--- src/rtl/cbrt_dispatcher.sv ---
// cbrt_dispatcher
//   Stream front-end for the cube-root unit. Operands arrive on a valid/ready
//   input stream and are buffered in a small FIFO. They are issued one at a
//   time to the cube-root unit over its start/busy handshake, and each root is
//   returned with its operand on a valid/ready output stream. A watchdog
//   aborts an operation whose cube-root unit stays busy too long; that result
//   is returned with out_err=1 and out_data=0.
//
// Ports
//   clk, rst          system clock (rising edge); async active-high reset
//   in_valid/ready    operand stream handshake (in_ready = FIFO not full)
//   in_data           8-bit operand
//   out_valid/ready   result stream handshake
//   out_data          3-bit floor cube root, 0 on watchdog abort
//   out_x             operand that produced out_data
//   out_err           result was aborted by the watchdog
//   done_count        results handed off, wraps at 256
//   cbrt_x            operand to the cube-root unit
//   cbrt_start        one-cycle start pulse to the cube-root unit
//   cbrt_busy         cube-root unit busy
//   cbrt_result       cube-root unit result
//
// States
//   IDLE  | waiting for an operand; pops the FIFO head into x_reg
//   ISSUE | cbrt_start asserted for this single cycle; watchdog cleared
//   WAIT  | waiting for busy to drop, or for the watchdog to expire
//   OUT   | result held on the output stream until accepted

module cbrt_dispatcher #(
  parameter int FIFO_DEPTH     = 4,
  parameter int TIMEOUT_CYCLES = 2000
) (
  input  logic       clk,
  input  logic       rst,
  input  logic       in_valid,
  output logic       in_ready,
  input  logic [7:0] in_data,
  output logic       out_valid,
  input  logic       out_ready,
  output logic [2:0] out_data,
  output logic [7:0] out_x,
  output logic       out_err,
  output logic [7:0] done_count,
  output logic [7:0] cbrt_x,
  output logic       cbrt_start,
  input  logic       cbrt_busy,
  input  logic [2:0] cbrt_result
);

  localparam int PW = $clog2(FIFO_DEPTH);
  localparam int CW = PW + 1;
  localparam int TW = $clog2(TIMEOUT_CYCLES + 1);
  localparam logic [TW-1:0] TIMER_LAST = TW'(TIMEOUT_CYCLES - 1);

  typedef enum logic [1:0] {IDLE, ISSUE, WAIT, OUT} state_t;

  state_t          state, state_next;
  logic [7:0]      mem [FIFO_DEPTH];
  logic [PW-1:0]   wr_ptr, rd_ptr;
  logic [CW-1:0]   count;
  logic [7:0]      x_reg;
  logic [TW-1:0]   timer;
  logic            push, pop, empty, full;
  logic            timer_expired;

  assign empty         = (count == '0);
  assign full          = (count == CW'(FIFO_DEPTH));
  assign in_ready      = !full;
  assign push          = in_valid && in_ready;
  assign pop           = (state == IDLE) && !empty;
  assign timer_expired = (timer == TIMER_LAST);
  assign cbrt_x        = x_reg;
  assign cbrt_start    = (state == ISSUE);

  always_ff @(posedge clk or posedge rst) begin
    if (rst) state <= IDLE;
    else     state <= state_next;
  end

  always_comb begin
    state_next = state;
    case (state)
      IDLE:    if (!empty) state_next = ISSUE;
      ISSUE:   state_next = WAIT;
      WAIT:    if (!cbrt_busy || timer_expired) state_next = OUT;
      OUT:     if (out_ready) state_next = IDLE;
      default: state_next = IDLE;
    endcase
  end

  // Storage has no reset; entries are only read after being written.
  always_ff @(posedge clk) begin
    if (push) mem[wr_ptr] <= in_data;
  end

  always_ff @(posedge clk or posedge rst) begin
    if (rst) begin
      wr_ptr <= '0;
      rd_ptr <= '0;
      count  <= '0;
    end else begin
      if (push) wr_ptr <= wr_ptr + PW'(1);
      if (pop)  rd_ptr <= rd_ptr + PW'(1);
      case ({push, pop})
        2'b10:   count <= count + CW'(1);
        2'b01:   count <= count - CW'(1);
        default: count <= count;
      endcase
    end
  end

  always_ff @(posedge clk or posedge rst) begin
    if (rst) begin
      x_reg      <= '0;
      timer      <= '0;
      out_valid  <= 1'b0;
      out_data   <= '0;
      out_x      <= '0;
      out_err    <= 1'b0;
      done_count <= '0;
    end else begin
      case (state)
        IDLE: begin
          if (pop) x_reg <= mem[rd_ptr];
        end
        ISSUE: begin
          timer <= '0;
        end
        WAIT: begin
          if (!cbrt_busy) begin
            out_data  <= cbrt_result;
            out_x     <= x_reg;
            out_err   <= 1'b0;
            out_valid <= 1'b1;
          end else if (timer_expired) begin
            out_data  <= '0;
            out_x     <= x_reg;
            out_err   <= 1'b1;
            out_valid <= 1'b1;
          end else begin
            timer <= timer + TW'(1);
          end
        end
        OUT: begin
          if (out_ready) begin
            out_valid  <= 1'b0;
            done_count <= done_count + 8'd1;
          end
        end
        default: ;
      endcase
    end
  end

endmodule

--- config.mk ---
export PLATFORM = ihp-sg13g2
export DESIGN_NAME = cbrt_dispatcher
export DESIGN_NICKNAME = d
export VERILOG_FILES = /design/src/rtl/cbrt_dispatcher.sv
export SDC_FILE = /design/constraint.sdc
export NUM_CORES = 1
export LEC_CHECK = 0
export ABC_AREA = 1
export BUFFER_PORTS_ARGS = -buffer_cell sg13g2_buf_2
export CORE_UTILIZATION = 57
export DETAILED_ROUTE_END_ITERATION = 12
export PLACE_DENSITY_LB_ADDON = 0.15
export SYNTH_ARGS = -nofsm -noshare
export SYNTH_HDL_FRONTEND = slang
export SYNTH_SLANG_ARGS = --single-unit
--- constraint.sdc ---
create_clock -name clk -period 1.8 [get_ports clk]
set_input_delay 0.36 -clock clk [delete_from_list [all_inputs] [get_ports clk]]
set_output_delay 0.36 -clock clk [all_outputs]
set_load 0.01 [all_outputs]
==> results_dict.tcl, run 1 <==
set metrics [dict create \
    relSlewSlack 0.8703 \
    min_path_type "input port to register" \
    fp.coreArea_um2 11480 \
    drv_fanout 1 \
    vias 2918 \
    nets 536 \
    numCtsBuffers 17 \
    wl_metal4_um 204 \
    fin_skew_ns 0.002341 \
    final_common_cell "o21ai_1" \
    final_cells 533 \
    grt_setup_unrepaired "no" \
    worst_path_max_delay_cell "dfrbpq_1" \
    power_density_nw_per_um2 814.6 \
    cp_cell_sequence "nand2_2 > nor3_2 > nand3_1 > nand3_1 > nand2_2 > buf_1 > inv_4 > nand2_1 > o21ai_1" \
    cts.path.max_buffers 2 \
    syn_area_um2 6740 \
    syn_to_final_growth_pct 16.85 \
    outcome "finished with violations" \
    postSynthCellCount 411 \
    hold_viol 0 \
    final_area_um2 7876 \
    dieArea_um2 20660 \
    routed_wirelength_um 10380 \
    cts_tree "built" \
    nWellTaps 0 \
    clkLatencyLatePin_ns 0.33 \
    ios 47 \
    final_util 0.6860 \
    violations "max-fanout violations" \
    die_h_um 143.7 \
    clock-root-buffer "buf_4" \
    clkTransAtPathRegs_ns 0.03 \
    crit_path_end_kind "register" \
    antenna_found_initial 0 \
    finalCriticalPeriod_ns 1.407 \
    worstMarginPinSlew_ns 0.3253 \
    drcViolationCount 0 \
    gr-usage-all-layers 0.07298 \
    dpl_cell_area_um2 7403 \
    viasPerCell 5.475 \
    mostFrequentLayoutCells "o21ai_1 (85), dfrbpq_1 (81), nand2_1 (78)" \
    p_leak_nw 264.9 \
    tns_ns 0 \
    initial_utilization 0.5871 \
    drt_iter0_drc 171 \
    place_congestion 0.4625 \
    wl_per_cell_um 19.47 \
    ys_types 24 \
    drv_cap 0 \
    diodes 0 \
    grt-ovfl-total 0 \
    ys_seq_elements 81 \
    grt_max_degree 17 \
    synth_seq_area_share 0.5887 \
    post_cts_resized 0 \
    crit_path_start_kind "register" \
    crit_required_ns 1.99 \
    wl_metal3_um 4484 \
    drive_gt1_frac 0.1445 \
    slowest_delay_ns 0.24 \
    row_count 28 \
    dp_cells 501 \
    dpl.hpwl_um 7971 \
    reg2reg_slack_ns 0.39 \
    drt_pass1_iterations 4 \
    htreeDepth 4 \
    critical_path_class "register to register" \
    fmax_ghz 0.7105 \
    die_x_um 143.7 \
    post-cts-setup-buffers 0 \
    crit_arrival_ns 1.60 \
    cts_sinks 81 \
    yosysWarnings 1 \
    syn_area_per_cell_um2 16.40 \
    finalCritPeriodShare 0.7819 \
    drt-metal2-wl_um 5689 \
    ant_nets 0 \
    setup_viol 0 \
    grt_pass1_vias 2953 \
    ctsHoldBuffers 0 \
    grt_first_pass_wirelength_um 17040 \
    peakVddDrop_v 0.01136 \
    critPathMaxFanout 8 \
    drv_slew 0 \
    port_buffers 46 \
]
-- path summary, 6_finish.rpt --
check | to | startpoint | cells past startpoint
max | timer[1]$_DFFE_PP0P_ | timer[0]$_DFFE_PP0P_ | 9
min | out_data[1]$_DFFE_PP0P_ | cbrt_result[1] | 3
max reg2reg | timer[1]$_DFFE_PP0P_ | timer[0]$_DFFE_PP0P_ | 9
min reg2reg | done_count[7]$_DFFE_PP0P_ | done_count[7]$_DFFE_PP0P_ | 1
max in group asynchronous | cbrt_x[1]$_DFFE_PP0P_ | rst | 4
min in group asynchronous | cbrt_x[2]$_DFFE_PP0P_ | rst | 2
-- critical path: cells and delay by family, from the launching register on --
family	cells	cell delay, ns
AOI/OAI and AO/OA	1	0.04
and+or+nand+nor	6	0.79
buffers and inverters	2	0.20
DFF	1	0.24
-- sequential cells by signal (all words and copies together), names as in the netlist, 3 cells and up --
register / count
timer: 11
mem: 32
done_count: 8
out_data: 3
cbrt_x: 8
count: 3
out_x: 8
-- area by class of cell --
class                           count  area (um^2)
Clock buffer                       17        391.9
Clock inverter                     15        81.65
Fill cell                         570         3605
Inverter                           59        330.2
Multi-Input combinational cell    256         2253
Sequential cell                    81         3968
Tie cell                           32        232.2
Timing Repair Buffer               73        618.7
-- cells by family after synthesis --
logic type,Yosys count,share of synthesized area
AOI/OAI and AO/OA,106,0.1427
and+or+nand+nor,136,0.1610
buffers and inverters,73,0.07591
DFF,81,0.5887
xor gates and xnor gates,13,0.02799
other,1,0.001077
muxes,1,0.002692
-- cell usage after synthesis --
cell / instances / area, um^2
a21oi_1: 21 / 190.5
and4_1: 1 / 14.52
buf_1: 3 / 21.77
buf_2: 5 / 45.36
buf_4: 3 / 43.55
buf_8: 3 / 70.76
dfrbpq_1: 81 / 3968
inv_1: 56 / 304.8
inv_2: 2 / 14.52
inv_4: 1 / 10.89
mux2_1: 1 / 18.14
nand2_1: 78 / 566.1
nand2_2: 6 / 65.32
nand2b_1: 3 / 27.22
nand3_1: 11 / 99.79
nand4_1: 3 / 32.66
nor2_1: 24 / 174.2
nor2b_1: 6 / 54.43
nor3_1: 2 / 18.14
nor3_2: 2 / 32.66
o21ai_1: 85 / 771.1
tiehi: 1 / 7.258
xnor2_1: 9 / 130.6
xor2_1: 4 / 58.06
-- metal layers --
metal,share of wire,vias to the layer above,GRT usage
Metal4,0.020,0,0
Metal3,0.43,45,0.1094
Metal1,-,1584,-
Metal2,0.55,1289,0.1920
Metal5,0,-,0
-- metrics by stage --
step	hold slack [ns]	setup slack (ns)	power [mW]
after detailed placement	0.2757	0.4067	5.273
after global routing	0.1736	0.2529	6.803
after global placement	0.2690	0.4564	5.223
after floorplan	0.2602	0.3754	4.775
after CTS	0.1825	0.4164	6.463
final	0.1963	0.3926	6.416
-- where the power goes --
| part | internal (mW) | total (mW) | switching [mW] |
|---|---|---|---|
| logic | 0.611 | 1.55 | 0.943 |
| registers | 3.43 | 3.70 | 0.268 |
| clock network | 0.695 | 1.17 | 0.471 |
Power figures use the tool's default switching activity.
==> inputs of run 2 (changes only) <==
Clock period 1.8 ns to 1.3 ns, I/O delays scaled along.
==> run 2 against run 1 <==
Effect of this change:
- the flow still finishes with violations (max-fanout violations)
- utilization grew 1.4 points
- global-route usage rose by 0.45 points
- final area grew 2.1%
- largest power group unchanged
- combinational power increased by 46%
- clock power grew 39%
- total power is 41% higher
- highest routed layer unchanged
==> results_dict.tcl, run 2 (synthesis gave the netlist of run 1 again) <==
set metrics [dict create \
    outcome "finished with violations" \
    violations "max-fanout violations" \
    initial_utilization 0.5871 \
    wl_per_cell_um 20.02 \
    switchingPower_mw 2.400 \
    grt_first_pass_wirelength_um 18100 \
    crit_path_end_kind "register" \
    wl_metal3_um 4788 \
    fp.coreArea_um2 11480 \
    p_leak_nw 260.7 \
    p_comb_frac 0.251 \
    top_register "mem" \
    port_buffers 46 \
    clock-root-buffer "buf_4" \
    wl_metal4_um 289 \
    drv_slew 0 \
    drv_fanout 1 \
    drive_gt1_frac 0.1609 \
    final_common_cell "o21ai_1" \
    place_congestion 0.4666 \
    finalCritPeriodShare 0.9091 \
    drt_iter0_drc 168 \
    grt_pass1_vias 3122 \
    mostFrequentLayoutCells "o21ai_1 (85), dfrbpq_1 (81), nand2_1 (78)" \
    tns_ns 0 \
    switching_share 0.2654 \
    row_count 28 \
    drcViolationCount 0 \
    syn_to_final_growth_pct 19.25 \
    critPathMaxFanout 8 \
    numCtsBuffers 17 \
    reg_top3 "mem x32, timer x11" \
    crit_required_ns 1.50 \
    die_h_um 143.7 \
    ctsHoldBuffers 0 \
    r2r_start "count[0]$_DFFE_PP0P_" \
    viasPerCell 5.556 \
    htreeDepth 4 \
    power_density_nw_per_um2 1125 \
    relSlewSlack 0.9045 \
    min_path_type "input port to register" \
    gr-usage-all-layers 0.07743 \
    crit_arrival_ns 1.38 \
    drv_cap 0 \
    routed_wirelength_um 10950 \
    rr_endpoint "mem[2][4]$_DFFE_PP_" \
    crit_path_start_kind "register" \
    clkLatencyLatePin_ns 0.33 \
    dpl.hpwl_um 8111 \
    dieArea_um2 20660 \
    largest_reg_flops 32 \
    grt_max_degree 17 \
    routed.top_layer "Metal4" \
    ant_nets 0 \
    nWellTaps 0 \
    cts.path.max_buffers 2 \
    pre_cts_slack_ns 0.05451 \
    antenna_found_initial 0 \
    clkTransAtPathRegs_ns 0.04 \
    peakVddDrop_v 0.02080 \
    critical_path_class "register to register" \
    setup_viol 0 \
    power.total_mw 9.042 \
    pwr-share-seq 0.568 \
    power_frac_clock 0.180 \
    vias 3039 \
    hold_viol 0 \
    die_x_um 143.7 \
    drt-metal2-wl_um 5872 \
    finalCriticalPeriod_ns 1.182 \
    p_int_mw 6.641 \
    grt-ovfl-total 0 \
    ios 47 \
    fin_skew_ns 0.006079 \
    worst_slack_ns 0.1182 \
    drt_pass1_iterations 4 \
    crit_end "mem[2][4]$_DFFE_PP_" \
    cts_sinks 81 \
    nets 550 \
    worstMarginPinSlew_ns 0.2394 \
    cts_tree "built" \
    reg2reg_depth 8 \
    crit_path_start "count[0]$_DFFE_PP0P_" \
    reg2reg_slack_ns 0.12 \
    diodes 0 \
    fmax_ghz 0.8462 \
]
==> run 2: cell count changes in the layout (fill, tap and decap cells not counted) <==
cell / delta
nor2_2: +2
buf_4: +4
buf_1: +6
inv_1: -1
buf_2: +3
buf_8: +1
inv_2: +1
nor2_1: -2
==> run 2: stage by stage <==
stage / hold WS (ns) / instance area, um^2 / util / instances
after CTS: 0.09009 / 7949 / 0.6923 / 539
after global routing: 0.07719 / 8038 / 0.7001 / 547
final: 0.09990 / 8038 / 0.7001 / 547
after floorplan: 0.2602 / 6967 / - / 442
after detailed placement: 0.2732 / 7475 / 0.6511 / 507
after global placement: 0.2682 / 7475 / 0.6511 / 507
==> run 2: what timing repair did <==
| action | 4_1_cts | 5_1_grt |
|---|---|---|
| gates resized for setup | 0 | 3 |
| endpoints found under the hold margin | 0 | 0 |
| endpoints found under the setup margin | 0 | 30 |
| setup buffers | 0 | 8 |
==> run 2: how the worst min path moves through the flow <==
stage / from / to / cells past startpoint
3_5_place_dp: done_count[7]$_DFFE_PP0P_ / done_count[7]$_DFFE_PP0P_ / 1
2_1_floorplan: rd_ptr[1]$_DFFE_PP0P_ / rd_ptr[1]$_DFFE_PP0P_ / 1
5_1_grt: cbrt_result[2] / out_data[2]$_DFFE_PP0P_ / 3
4_1_cts: cbrt_result[1] / out_data[1]$_DFFE_PP0P_ / 3
6_report: cbrt_result[0] / out_data[0]$_DFFE_PP0P_ / 3
3_3_place_gp: done_count[7]$_DFFE_PP0P_ / done_count[7]$_DFFE_PP0P_ / 1
==> run 2: per-layer routing <==
metal	global-route usage	vias to the layer above
Metal1	-	1613
Metal2	0.2004	1380
Metal3	0.1164	46
Metal4	0.002941	0
Metal5	0	-
==> run 2: layout make-up <==
cell class / instances / area [um^2]
sequential: 81 / 3968
tie: 32 / 232.2
multi-input combinational: 256 / 2261
clock buffer: 17 / 391.9
inverter: 59 / 332.0
timing repair buffer: 87 / 771.1
fill: 547 / 3444
clock inverter: 15 / 81.65
==> run 2: critical path, cell delays in order, from the launching register on <==
cell      delay (ns)
dfrbpq_1        0.22
nor2_2          0.07
nand2_1         0.05
nand2_1         0.15
inv_1           0.13
nand3_1         0.11
buf_4           0.10
buf_2           0.11
o21ai_1         0.09
==> run 2: power groups by stage <==
stage	clock network [mW]	logic (mW)	registers, mW
2_1_floorplan	0	1.48	5.12
3_3_place_gp	0	2.13	5.13
3_5_place_dp	0	2.19	5.16
4_1_cts	1.66	2.21	5.14
5_1_grt	1.77	2.59	5.22
6_report	1.63	2.27	5.14
